<file path="config.mk">
export PLATFORM = ihp-sg13g2
export DESIGN_NAME = hazard_stall_ctrl
export DESIGN_NICKNAME = d
export VERILOG_FILES = /design/src/rtl/hazard_stall_ctrl.sv
export SDC_FILE = /design/constraint.sdc
export NUM_CORES = 1
export LEC_CHECK = 0
export ABC_AREA = 0
export BUFFER_PORTS_ARGS = -buffer_cell sg13g2_buf_1
export CAP_MARGIN = 0
export CELL_PAD_IN_SITES_DETAIL_PLACEMENT = 1
export CELL_PAD_IN_SITES_GLOBAL_PLACEMENT = 1
export CORE_ASPECT_RATIO = 0.9
export CORE_MARGIN = 35
export CORE_UTILIZATION = 30
export CTS_BUF_LIST = sg13g2_buf_4
export DETAILED_ROUTE_END_ITERATION = 8
export HOLD_SLACK_MARGIN = 0.05
export PLACE_DENSITY = 0.88
export SYNTH_ARGS = -nofsm -noshare
export SYNTH_HDL_FRONTEND = slang
export SYNTH_SLANG_ARGS = --single-unit
</file>
<file path="constraint.sdc">
create_clock -name CLK -period 0.8 [get_ports CLK]
set_input_delay 0.08 -clock CLK [delete_from_list [all_inputs] [get_ports CLK]]
set_output_delay 0.08 -clock CLK [all_outputs]
set_load 0.05 [all_outputs]
</file>
<file path="src/rtl/hazard_stall_ctrl.sv">
`default_nettype none
// ============================================================================
//  Module      : hazard_stall_ctrl
//  Description : Pipeline hazard controller. Detects load-use and
//                branch-compare hazards, selects execute-stage operand
//                forwarding, and sequences multi-cycle multiply/divide
//                occupancy. It is the single source of every stall and
//                flush control in the pipeline.
//
//  Parameters  : MD_LAT  multiply/divide occupancy in cycles, including the
//                        issue cycle (2..16)
//                RW      register-address width
//
//  Ports       : CLK, RST               clock / asynchronous active-high reset
//                RsD, RtD               decode-stage source registers
//                RsE, RtE               execute-stage source registers
//                WriteReg{E,M,W}        destination registers of E, M, W
//                RegWrite{E,M,W}        destination write-enables
//                MemtoReg{E,M}          instruction is a load
//                BranchD, PCSrcD        decode branch / branch resolved taken
//                MdStartE               multiply/divide issued in E
//                StallF, StallD         PC / decode-register hold (1 = hold)
//                FlushD, FlushE         decode / execute register clear
//                ForwardAE, ForwardBE   00 = regfile, 01 = W, 10 = M
//                MdBusy                 multiply/divide in progress
//                StallCount             saturating stall-cycle counter
//                                       (present only with HAZARD_STALL_CNT_EN)
//
//  Build option: define HAZARD_STALL_CNT_EN to add the StallCount output.
//
//  Revision    : 1.0  initial release
// ============================================================================

module hazard_stall_ctrl #(
    parameter int MD_LAT = 4,
    parameter int RW     = 5
) (
    input  logic          CLK,
    input  logic          RST,
    input  logic [RW-1:0] RsD,
    input  logic [RW-1:0] RtD,
    input  logic [RW-1:0] RsE,
    input  logic [RW-1:0] RtE,
    input  logic [RW-1:0] WriteRegE,
    input  logic [RW-1:0] WriteRegM,
    input  logic [RW-1:0] WriteRegW,
    input  logic          RegWriteE,
    input  logic          RegWriteM,
    input  logic          RegWriteW,
    input  logic          MemtoRegE,
    input  logic          MemtoRegM,
    input  logic          BranchD,
    input  logic          PCSrcD,
    input  logic          MdStartE,
    output logic          StallF,
    output logic          StallD,
    output logic          FlushD,
    output logic          FlushE,
    output logic [1:0]    ForwardAE,
    output logic [1:0]    ForwardBE,
    output logic          MdBusy
`ifdef HAZARD_STALL_CNT_EN
    ,
    output logic [31:0]   StallCount
`endif
);

    // ------------------------------------------------------------------
    // Constants
    // ------------------------------------------------------------------
    // The issue cycle itself is not a BUSY cycle, and the counter spends
    // one extra cycle at zero, so MD_LAT-2 gives MD_LAT-1 BUSY cycles.
    localparam logic [3:0] C_CNT_LOAD = 4'(MD_LAT - 2);

    localparam logic [1:0] C_FWD_RF = 2'b00;
    localparam logic [1:0] C_FWD_W  = 2'b01;
    localparam logic [1:0] C_FWD_M  = 2'b10;

    typedef enum logic [0:0] {
        S_IDLE = 1'b0,
        S_BUSY = 1'b1
    } state_t;

    // ------------------------------------------------------------------
    // Multiply/divide sequencer state
    // ------------------------------------------------------------------
    state_t     state_q, state_d;
    logic [3:0] cnt_q,   cnt_d;

    // ------------------------------------------------------------------
    // Hazard detection
    // ------------------------------------------------------------------
    logic w_e_hits_d;     // E destination matches a decode source
    logic w_m_hits_d;     // M destination matches a decode source
    logic w_lwstall;
    logic w_brstall;
    logic w_md_busy;
    logic w_hazard;

    // Register 0 is hard-wired, so a write to it never creates a dependency.
    assign w_e_hits_d = (WriteRegE != '0) &&
                        ((WriteRegE == RsD) || (WriteRegE == RtD));
    assign w_m_hits_d = (WriteRegM != '0) &&
                        ((WriteRegM == RsD) || (WriteRegM == RtD));

    assign w_lwstall = MemtoRegE && RegWriteE && w_e_hits_d;

    // A branch compares in decode, so it must wait for any ALU result still
    // in E and for any load result still in M (not yet forwardable).
    assign w_brstall = BranchD &&
                       ((RegWriteE && w_e_hits_d) || (MemtoRegM && w_m_hits_d));

    assign w_md_busy = (state_q == S_BUSY);
    assign w_hazard  = w_lwstall || w_brstall || w_md_busy;

    // ------------------------------------------------------------------
    // Forwarding selection (M has priority: it holds the newer value)
    // ------------------------------------------------------------------
    function automatic logic [1:0] fwd_sel(input logic [RW-1:0] src);
        logic [1:0] sel;
        sel = C_FWD_RF;
        if (src != '0) begin
            if (RegWriteM && (WriteRegM == src)) begin
                sel = C_FWD_M;
            end else if (RegWriteW && (WriteRegW == src)) begin
                sel = C_FWD_W;
            end
        end
        return sel;
    endfunction

    logic [1:0] w_fwd_a;
    logic [1:0] w_fwd_b;

    assign w_fwd_a = fwd_sel(RsE);
    assign w_fwd_b = fwd_sel(RtE);

    // ------------------------------------------------------------------
    // Sequencer: state register
    // ------------------------------------------------------------------
    always_ff @(posedge CLK or posedge RST) begin
        if (RST) begin
            state_q <= S_IDLE;
            cnt_q   <= 4'd0;
        end else begin
            state_q <= state_d;
            cnt_q   <= cnt_d;
        end
    end

    // ------------------------------------------------------------------
    // Sequencer: next-state logic
    // ------------------------------------------------------------------
    always_comb begin
        state_d = state_q;
        cnt_d   = cnt_q;
        case (state_q)
            S_IDLE: begin
                if (MdStartE) begin
                    state_d = S_BUSY;
                    cnt_d   = C_CNT_LOAD;
                end
            end
            S_BUSY: begin
                // A new MdStartE here is deliberately ignored: the unit is
                // occupied and the issuing instruction is held upstream.
                if (cnt_q == 4'd0) begin
                    state_d = S_IDLE;
                end else begin
                    cnt_d = cnt_q - 4'd1;
                end
            end
            default: begin
                state_d = S_IDLE;
                cnt_d   = 4'd0;
            end
        endcase
    end

    // ------------------------------------------------------------------
    // Control outputs (combinational; reset forces a safe pattern that
    // clears both pipeline registers and releases all holds)
    // ------------------------------------------------------------------
    always_comb begin
        StallF    = 1'b0;
        StallD    = 1'b0;
        FlushD    = 1'b1;
        FlushE    = 1'b1;
        ForwardAE = C_FWD_RF;
        ForwardBE = C_FWD_RF;
        MdBusy    = 1'b0;
        if (!RST) begin
            StallF    = w_hazard;
            StallD    = w_hazard;
            // While decode holds, a bubble goes into E instead.
            FlushE    = w_hazard;
            // A held instruction must never be cleared, so stall beats flush.
            FlushD    = PCSrcD && !w_hazard;
            ForwardAE = w_fwd_a;
            ForwardBE = w_fwd_b;
            MdBusy    = w_md_busy;
        end
    end

`ifdef HAZARD_STALL_CNT_EN
    // ------------------------------------------------------------------
    // Saturating count of decode-stall cycles
    // ------------------------------------------------------------------
    logic [31:0] stall_cnt_q, stall_cnt_d;

    always_comb begin
        stall_cnt_d = stall_cnt_q;
        if (StallD && (stall_cnt_q != 32'hFFFF_FFFF)) begin
            stall_cnt_d = stall_cnt_q + 32'd1;
        end
    end

    always_ff @(posedge CLK or posedge RST) begin
        if (RST) begin
            stall_cnt_q <= 32'd0;
        end else begin
            stall_cnt_q <= stall_cnt_d;
        end
    end

    assign StallCount = stall_cnt_q;
`endif

endmodule

`default_nettype wire

</file>
# Yosys cells after proc, flatten, opt, wreduce, memory -nomap -nowiden
# Index checks and enable logic that the tools add are counted.
totals:
  wordCells: 56
  reg_bits: 5
  input_bits: 45
op_classes:
  n_mux: 18
  n_addsub: 1
  bitwise: 1
  n_reduce_logical: 24
  n_eq_ne: 10
ops:
  columns: ["op", "count"]
  rows:
  - ["equality test 5 bit", 8]
  - ["nonzero test 5 bit", 4]
  - ["logical AND 1 bit", 12]
  - ["two-way mux 2 bit", 6]
  - ["two-way mux 1 bit", 8]
  - ["two-way mux 4 bit", 2]
  - ["case mux 4 bit (2 select lines)", 1]
  - ["logical OR 1 bit", 5]
  - ["zero test 4 bit", 1]
  - ["inequality test 2 bit (second input constant)", 2]
  - ["subtractor 4 x 1 -> 4 bit (second input constant)", 1]
  - ["case mux 1 bit (2 select lines)", 1]
  - ["AND reduction 2 bit", 1]
  - ["zero test 1 bit", 1]
  - ["NOT 1 bit", 1]

# Depth between registers and ports, before layout
# Gate-level depths: netlist of run 1.
depth:
  depth_word: 11
  depth_mapped: 7
  ltp_nobuf: 6

# Least setup slack after synthesis of run 1
# Ideal clock, no wire load.
synth_path:
  path_kind: "input -> output"
  from: "in RtD[3]"
  to: "out StallF"
  arrival_ns: 1.221
  stages: 7
  path_slack_ns: -0.501
  required_ns: 0.720
  path_cell_list: "xor2_1 nor3_1 nand3_1 a221oi_1 nor3_1 nor2_1 buf_1"
synth_via:
  elab_chain_cells: 9
synth_rtl:
  columns: ["item", "line", "rtl"]
  rows:
  - ["start: declaration", "41", "input logic [RW-1:0] RtD,"]
  - ["equality test 5 bit (on tied branches)", "102, 104", null]
  - ["logical OR 1 bit (on tied branches)", "102, 104", null]
  - ["logical AND 1 bit (on tied branches)", "101, 103", null]
  - ["logical AND 1 bit", "111", "((RegWriteE && w_e_hits_d) || (MemtoRegM && w_m_hits_d));"]
  - ["logical OR 1 bit", "111", null]
  - ["logical AND 1 bit", "110", "assign w_brstall = BranchD &&"]
  - ["logical OR 1 bit (*) (2 in series)", "114", "assign w_hazard = w_lwstall || w_brstall || w_md_busy;"]
  - ["two-way mux 1 bit (*)", null, null]
  - ["end: declaration", "55", "output logic StallF,"]
# Mark *: on every way between the ends. The rest lies on a longest branch, timed or not.

# Worst setup path after layout of run 1
layout_path:
  from: "in WriteRegE[2]"
  to: "out FlushD"
layout_via:
  elab_chain_cells: 11
layout_rtl:
  columns: ["item", "line", "rtl"]
  rows:
  - ["start: declaration", "44", "input logic [RW-1:0] WriteRegE,"]
  - ["equality test 5 bit", "102", "((WriteRegE == RsD) || (WriteRegE == RtD));"]
  - ["logical OR 1 bit", "102", null]
  - ["logical AND 1 bit (*)", "101", "assign w_e_hits_d = (WriteRegE != '0) &&"]
  - ["logical AND 1 bit", "111", null]
  - ["logical OR 1 bit", "111", null]
  - ["logical AND 1 bit", "110", null]
  - ["logical OR 1 bit (*) (2 in series)", "114", null]
  - ["zero test 1 bit (*)", "198", "FlushD = PCSrcD && !w_hazard;"]
  - ["logical AND 1 bit (*)", "198", null]
  - ["two-way mux 1 bit (*)", "192", "if (!RST) begin"]
  - ["end: declaration", "57", "output logic FlushD,"]
# Marks and branches as above.

==> results of run 1 <==
[kinds of logic (layout without fill, tap and decap cells)]
family,count (synthesis),count (layout),synth area share
AOI/OAI and AO/OA,9,9,0.0692
buffers and inverters,3,102,0.0133
xor gates and xnor gates,40,40,0.426
and+or+nand+nor,46,46,0.312
DFF,5,5,0.180
[cell usage in the layout (no fill, tap or decap), drive strengths merged, types with 4 or more instances in the layout]
master	count
buf	99
xor2	24
xnor2	16
nor4	9
nor3	8
nand3	7
nor2b	7
dfrbpq	5
o21ai	4
nor2	4
[stage by stage]
stage	area [um^2]	total power, W	std cells	hold WS (ns)
after detailed placement	2190	0.00131	191	0.299
after global placement	2190	0.00123	191	0.278
after global routing	2860	0.00189	202	0.186
final	2860	0.00182	202	0.176
after floorplan	1400	0.000923	103	0.231
after CTS	2630	0.00163	198	0.176
[how the worst min path moves through the flow]
| stage | to | slack, ns | depth (start not counted) |
|---|---|---|---|
| 2_1_floorplan | ForwardAE[1] | 0.23 | 1 |
| 3_3_place_gp | cnt_q[3] | 0.28 | 1 |
| 3_5_place_dp | cnt_q[0] | 0.30 | 2 |
| 4_1_cts | cnt_q[0] | 0.18 | 4 |
| 5_1_grt | state_q | 0.19 | 3 |
| 6_report | cnt_q[3] | 0.18 | 4 |
[state kept, by name, summed over array words and instances, names as in the netlist]
signal and flops:
state_q 1, cnt_q 4
[power breakdown]
group,switching [W],internal (W),total (W)
logic,0.000555,0.000553,0.00111
clock network,0.0000678,0.000140,0.000208
registers,0.0000600,0.000443,0.000503
total,0.000682,0.00114,0.00182
[cell type report]
class / count / area (um^2)
fill: 285 / 1410
multi-input combinational: 95 / 1250
inverter: 2 / 10.9
clock inverter: 1 / 5.44
sequential: 5 / 247
clock buffer: 3 / 43.5
timing repair buffer: 96 / 1300
[critical path: cells and delay by family]
family                    cells  cell delay [ns]
buffers and inverters         2             0.16
xor gates and xnor gates      1             0.13
and+or+nand+nor               3             0.33
AOI/OAI and AO/OA             2             0.36
[per-layer routing]
| layer | track usage | routed length, um | vias to the layer above | share of wire |
|---|---|---|---|---|
| Metal1 | - | - | 563 | - |
| Metal2 | 0.156 | 4470 | 668 | 0.49 |
| Metal3 | 0.0756 | 3480 | 116 | 0.39 |
| Metal4 | 0.00474 | 1070 | 2 | 0.12 |
| Metal5 | 0 | 10 | - | 0.0011 |
[timing repair]
item	CTS	global route
endpoints found under the setup margin	9	13
pin swaps	22	13
setup buffers	3	4
resized for setup	44	23
==> out/qor.yml, run 1 <==
core_um2: 4270
nets: 248
clk_latency_ns: 0.16
worst-setup-path-type: "in2out"
path_max_fanout: 3
syn_inst: 103
r2r-end: "cnt_q[3]"
drt_iter0_markers: 90
cts.sinks: 5
power.leakage_nw: 94.4
routed_wl_mm: 9.03
gp_congestion: 0.563
clkTransAtPathRegs_ns: 0.03
ys_seq_area_frac: 0.180
crit_end: "FlushD"
drv_fanout: 0
gr-total-overflow: 0
globalRouteTotalUtil: 0.0568
antenna_found_initial: 0
ys_ff_latch: 5
min_period_ns: 1.14
grt_pass1_vias: 1338
finalClockSkew_ns: 0.00140
diodes: 0
syn_area_um2: 1360
outcome: "finished, violations left"
numCtsBuffers: 3
drt_first_pass_iters: 4
synth_top_area_cell: "xor2_1"
min_path_type: "in2reg"
hold_buffers: 0
slew-limit-headroom: 0.901
cp-start-kind: "input pin"
dp_worst_setup_slack_ns: -0.398
worstPathCellList: "buf_16 > xor2_1 > nor3_2 > nand3_1 > a221oi_1 > nor3_2 > a21o_1 > buf_8"
max_cap_viol_count: 0
die_y_um: 134
setup_viol: 9
avgViaCountPerCell: 6.68
yosys-top-cells-area: "xor2_1, dfrbpq_1, xnor2_1, nor4_1, nor3_1"
crit_path_end_kind: "output port"
drive_above_1_share: 0.292
wl_per_cell_um: 44.7
critical_path_required_ns: 0.72
cp_slowest_stage_delay_ns: 0.21
timing.rr.start: "cnt_q[1]"
drc: 0
syn2layout_area_growth_pct: 110
min_from: "MdStartE"
cts_root_buf: "buf_4"
grt_max_degree: 7
crit_top_cell: "nor3_2"
tapcell.inserted: 0
avgSynthCellArea_um2: 13.2
fp-row-count: 16
fin_crit_sh: 1.43
rsz0062_at_grt: "yes"
worstPathArrival_ns: 1.06
irDropWorstVdd_v: 0.00333
setup-tns-final_ns: -2.42
vias: 1349
start_util: 0.319
violations: "setup timing"
synth_top_area_share: 0.256
yosysMostFrequentCell: "xor2_1"
r2r_slack_ns: -0.01
yosysWarnings: 1
crit_slowest_cell: "a221oi_1"
worst_pin_slew_ns: 0.249
io_pins: 54
final_util: 0.670
grt_pass1_wl_mm: 11.4
p_per_area_nw_per_um2: 636
synth.top_cells.by_count: "xor2_1, xnor2_1, nor4_1"
fmax_mhz: 877
port_buffers: 53
antenna_left: 0
startpoint: "WriteRegE[2]"
hold_viol_final: 0
cts_tree: "built"
worstRegToRegCells: 5
synth_nets: 148
slew_viol_final: 0
ys.flop_type: "dfrbpq_1"
fp.dieW_um: 141
synth_cell_types: 18
setup_ws_ns: -0.340
dieArea_um2: 18900
dp_hpwl_mm: 5.99
cts-htree-levels: 1
clockBufferDepth: 2
Note: power is estimated with default switching activity, not from simulation.
==> run 2, diff against run 1 <==
CORE_ASPECT_RATIO = not set   (was 0.9)
CORE_UTILIZATION = 35   (was 30)
PLACE_DENSITY = 0.95   (was 0.88)
clock period = 1.4 ns   (was 0.8 ns; I/O delays follow)
==> run 2 against run 1 <==
Effect of this change: the flow now finishes without violations; clock power shrank 42%; critical path depth is the same; count of clock-buffer cells in the layout is the same; via count shrank 35%; core utilization shrank 15 points; first-iteration DRC count shrank 49%; die area shrank 7.2%; clock skew grew 0.00067 ns; largest power group unchanged; highest routed layer is now Metal4.
==> out/qor.yml, run 2 (synthesis gave the netlist of run 1 again) <==
min_path_type: "in2reg"  # unchanged
syn2layout_area_growth_pct: 33.2  # was 110%
start_util: 0.388  # was 0.319
tapcell.inserted: 0  # unchanged
worstPathArrival_ns: 1.14  # was 1.06 ns
max_cap_viol_count: 0  # unchanged
path_max_fanout: 3  # unchanged
antenna_left: 0  # unchanged
fp-row-count: 15  # was 16
slew-limit-headroom: 0.906  # was 0.901
grt_pass1_vias: 975  # was 1338
dp_hpwl_mm: 4.92  # was 5.99 mm
avgViaCountPerCell: 5.50  # was 6.68
largest_reg_flops: 4  # unchanged
setup-tns-final_ns: 0  # was -2.42 ns
cts-htree-levels: 1  # unchanged
clkTransAtPathRegs_ns: 0.03  # about the same
finalClockSkew_ns: 0.00207  # was 0.00140 ns
drt_iter0_markers: 46  # was 90
diodes: 0  # unchanged
cp-start-kind: "input pin"  # unchanged
setup_viol: 0  # was 9
fmax_mhz: 784
drt_first_pass_iters: 4  # unchanged
core_um2: 3510  # was 4270 um^2
routed_wl_mm: 5.29  # was 9.03 mm
io_pins: 54  # unchanged
globalRouteTotalUtil: 0.0411  # was 0.0568
reg.largest.list: "cnt_q: 4 flops, state_q: 1 flops"  # unchanged
crit_path_end_kind: "output port"  # unchanged
drive_above_1_share: 0.0503  # was 0.292
fin_crit_sh: 0.911
regMostFlops: "cnt_q"  # unchanged
placed_area_um2: 1760  # was 2190 um^2
wl_per_cell_um: 33.3  # was 44.7 um
numCtsBuffers: 3  # unchanged
die_y_um: 132  # was 134 um
setup_ws_ns: 0.124  # was -0.340 ns
fp.dieW_um: 132  # was 141 um
hold_viol_final: 0  # unchanged
cts_setup_buffers: 0  # was 3
clk_latency_ns: 0.16  # about the same
nets: 205  # was 248
final_cell_area_um2: 1810  # was 2860 um^2
drv_fanout: 0  # unchanged
outcome: "finished, final reports clean"  # was finished, violations left
clockBufferDepth: 2  # unchanged
dieArea_um2: 17500  # was 18900 um^2
layout_commonest_cell: "buf_1"  # unchanged
gr-total-overflow: 0  # unchanged
irDropWorstVdd_v: 0.00155  # was 0.00333 V
port_buffers: 53  # unchanged
cts_tree: "built"  # unchanged
worst_pin_slew_ns: 0.236  # was 0.249 ns
grt_pass1_wl_mm: 7.67  # was 11.4 mm
critical_path_required_ns: 1.26  # was 0.72 ns
vias: 875  # was 1349
drc: 0  # unchanged
antenna_found_initial: 0  # unchanged
rsz0062_at_grt: "no"  # was yes
min_period_ns: 1.28
grt_max_degree: 9  # was 7
whs_ns: 0.228  # was 0.176 ns
p_per_area_nw_per_um2: 420  # was 636 nW/um^2
p_total_w: 0.000761  # was 0.00182 W
power.leakage_nw: 94.4  # about the same
cts.sinks: 5  # unchanged
slew_viol_final: 0  # unchanged
cts_resized: 0  # was 44
hold_buffers: 0  # unchanged
dp_worst_setup_slack_ns: 0.0579  # was -0.398 ns
layout_common_cells: "buf_1, xor2_1, xnor2_1, nor4_1, nor3_1"  # was buf_1, xor2_1, buf_8, xnor2_1, buf_16
gp_congestion: 0.573  # was 0.563
worst-setup-path-type: "in2out"  # unchanged
cts_root_buf: "buf_4"  # unchanged
## run 2: changes by cell type in the layout (fill, tap and decap cells not counted), sizes merged
| cell | change |
|---|---|
| buf | -43 |
## run 2: per-stage QoR
| step | util | cells |
|---|---|---|
| 6_report | 0.517 | 159 |
| 5_1_grt | 0.517 | 159 |
| 4_1_cts | 0.515 | 159 |
| 3_5_place_dp | 0.501 | 155 |
| 3_3_place_gp | 0.501 | 155 |
| 2_1_floorplan | - | 103 |
## run 2: layout make-up
type,count,area [um^2]
clock buffers,3,43.5
clock inverters,1,5.44
fillers,275,1700
inverters,2,10.9
multi-input cells,95,1100
flip-flops and latches,5,245
repair buffers,53,406
## run 2: report_power, final
group / internal (W) / switching, W
Sequential: 0.000250 / 0.0000329
Clock: 0.0000801 / 0.0000405
Combinational: 0.000149 / 0.000208
## run 2: worst paths after layout
kind / from / to / slack (ns) / depth (start not counted)
max reg2reg: cnt_q[1] / cnt_q[1] / 0.53 / 4
max in group asynchronous: RST / cnt_q[2] / 0.95 / 2
min reg2reg: cnt_q[3] / cnt_q[3] / 0.29 / 1
min in group asynchronous: RST / cnt_q[1] / 0.43 / 2
min: MdStartE / cnt_q[0] / 0.23 / 4
max: WriteRegE[1] / FlushD / 0.12 / 8
## run 2: per-layer routing
layer / track usage / up-vias / wire length [um]
Metal4: 0 / 0 / 55
Metal5: 0 / - / 0
Metal1: - / 473 / -
Metal2: 0.107 / 389 / 3020
Metal3: 0.0624 / 13 / 2210
## run 2: worst max-delay path, cell delays in order
cell	delay, ns
buf_1	0.08
xor2_1	0.13
nor3_1	0.17
nand3_1	0.10
a221oi_1	0.16
nor3_1	0.11
a21o_1	0.15
buf_8	0.10
==> run 3, diff against run 2 <==
BUFFER_PORTS_ARGS = not set   (was -buffer_cell sg13g2_buf_1)
CORE_AREA = 35 35 98 101   (was not set)
CORE_MARGIN = not set   (was 35)
CORE_UTILIZATION = not set   (was 35)
DIE_AREA = 0 0 133 136   (was not set)
DONT_BUFFER_PORTS = 1   (was not set)
PLACE_DENSITY = 0.72   (was 0.95)
==> run 3 against run 2 <==
Effect of this change: design area down 20%; sequential power about the same; core utilization fell by 14 points; critical path depth decreased by 2; die area grew 3.2%; count of clock-buffer cells in the layout stayed put; wire length fell by 10%; register-to-register slack is essentially flat; hold slack worse by 0.049 ns; critical endpoint unchanged; highest routed layer unchanged.
==> out/qor.yml, run 3 (synthesis gave the netlist of run 1 again) <==
diodes: 0  # unchanged
hold_buffers: 0  # unchanged
cts_root_buf: "buf_4"  # unchanged
seqCellArea_um2: 245  # unchanged
syn2layout_area_growth_pct: 5.99  # was 33.2%
cts.sinks: 5  # unchanged
r2r_slack_ns: 0.53  # about the same
cts_resized: 0  # unchanged
hold_viol_final: 0  # unchanged
gp_congestion: 0.596  # was 0.573
drt_iter0_markers: 23  # was 46
clk_latency_ns: 0.16  # about the same
core_um2: 3800  # was 3510 um^2
worstPathArrival_ns: 1.00  # was 1.14 ns
grt_max_degree: 9  # unchanged
min_from: "MdStartE"  # unchanged
nets: 156  # was 205
dieArea_um2: 18100  # was 17500 um^2
io_pins: 54  # unchanged
largest_reg_flops: 4  # unchanged
regMostFlops: "cnt_q"  # unchanged
max_cap_viol_count: 0  # unchanged
drc: 0  # unchanged
min_period_ns: 1.14  # was 1.28 ns
drv_fanout: 0  # unchanged
fp.dieW_um: 133  # was 132 um
clockBufferDepth: 2  # unchanged
wl_per_cell_um: 43.3  # was 33.3 um
final_util: 0.380  # was 0.517
globalRouteTotalUtil: 0.0356  # was 0.0411
grt_pass1_wl_mm: 6.66  # was 7.67 mm
die_y_um: 136  # was 132 um
cts_tree: "built"  # unchanged
drive_above_1_share: 0.0455  # was 0.0503
vias: 711  # was 875
r2r-end: "cnt_q[1]"  # unchanged
nFillCells: 284  # was 275
placed_area_um2: 1400  # was 1760 um^2
start_util: 0.358  # was 0.388
cts-htree-levels: 1  # unchanged
layout_common_cells: "xor2_1, xnor2_1, nor4_1, nor3_1"  # was buf_1, xor2_1, xnor2_1, nor4_1, nor3_1
whs_ns: 0.178  # was 0.228 ns
whs_path_depth: 2  # was 4
worst_pin_slew_ns: 0.454  # was 0.236 ns
cp-start-kind: "input pin"  # unchanged
slew_viol_final: 0  # unchanged
numCtsBuffers: 3  # unchanged
dp_hpwl_mm: 4.34  # was 4.92 mm
gr-total-overflow: 0  # unchanged
p_per_area_nw_per_um2: 471  # was 420 nW/um^2
layout_commonest_cell: "xor2_1"  # was buf_1
routed_wl_mm: 4.76  # was 5.29 mm
fp-row-count: 16  # was 15
min_to: "state_q"  # was cnt_q[0]
antenna_left: 0  # unchanged
startpoint: "RsD[1]"  # was WriteRegE[1]
rsz0062_at_grt: "no"  # unchanged
port_buffers: 0  # was 53
avgViaCountPerCell: 6.46  # was 5.50
finalClockSkew_ns: 0.00175  # was 0.00207 ns
drt_first_pass_iters: 4  # unchanged
min_path_type: "in2reg"  # unchanged
worstRegToRegCells: 4  # unchanged
fmax_mhz: 877  # was 784 MHz
cts_setup_buffers: 0  # unchanged
fin_crit_sh: 0.815  # was 0.911
outcome: "finished, final reports clean"  # unchanged
crit_path_end_kind: "output port"  # unchanged
clkTransAtPathRegs_ns: 0.03  # about the same
setup_viol: 0  # unchanged
timing.rr.start: "cnt_q[1]"  # unchanged
final_cell_area_um2: 1440  # was 1810 um^2
grt_pass1_vias: 786  # was 975
path_max_fanout: 3  # unchanged
multi_input_area_um2: 1100  # unchanged
tapcell.inserted: 0  # unchanged
power.leakage_nw: 141  # was 94.4 nW
antenna_found_initial: 0  # unchanged
p_total_w: 0.000680  # was 0.000761 W
setup-tns-final_ns: 0  # unchanged
critical_path_required_ns: 1.26  # about the same
worst-setup-path-type: "in2out"  # unchanged
slew-limit-headroom: 0.819  # was 0.906
reg.largest.list: "cnt_q: 4 flops, state_q: 1 flops"  # unchanged
irDropWorstVdd_v: 0.00237  # was 0.00155 V
[run 3: stage by stage]
stage	setup slack, ns	instances
6_report	0.260	110
5_1_grt	0.173	110
4_1_cts	0.263	110
3_5_place_dp	0.264	106
3_3_place_gp	0.265	106
2_1_floorplan	0.155	103
[run 3: power breakdown]
group	internal [W]	switching, W
clock	0.0000801	0.0000385
sequential	0.000250	0.0000313
combinational	0.000119	0.000160
[run 3: worst max path at each step]
stage | endpoint | slack [ns]
floorplan | StallF | 0.16
global placement | FlushE | 0.27
detailed placement | FlushE | 0.26
CTS | FlushD | 0.26
global route | FlushD | 0.17
finish | FlushD | 0.26
[run 3: layout make-up]
cell class | count | area share
clock buffers | 3 | 0.0302
clock inverters | 1 | 0.00377
inverters | 2 | 0.00754
multi-input cells | 95 | 0.764
flip-flops and latches | 5 | 0.170
repair buffers | 4 | 0.0251
[run 3: metal layers]
layer / vias up / wire length [um] / part of all wire / global-route usage
Metal3: 6 / 2410 / 0.51 / 0.0641
Metal2: 332 / 2340 / 0.49 / 0.0801
Metal5: - / 0 / 0 / 0
Metal4: 0 / 8 / 0.0017 / 0
Metal1: 373 / - / - / -
[run 3: critical path, stage by stage]
cell and delay, ns:
xor2_1 0.09, nor3_1 0.14, nand3_1 0.10, a221oi_1 0.15, nor3_1 0.11, a21o_1 0.27
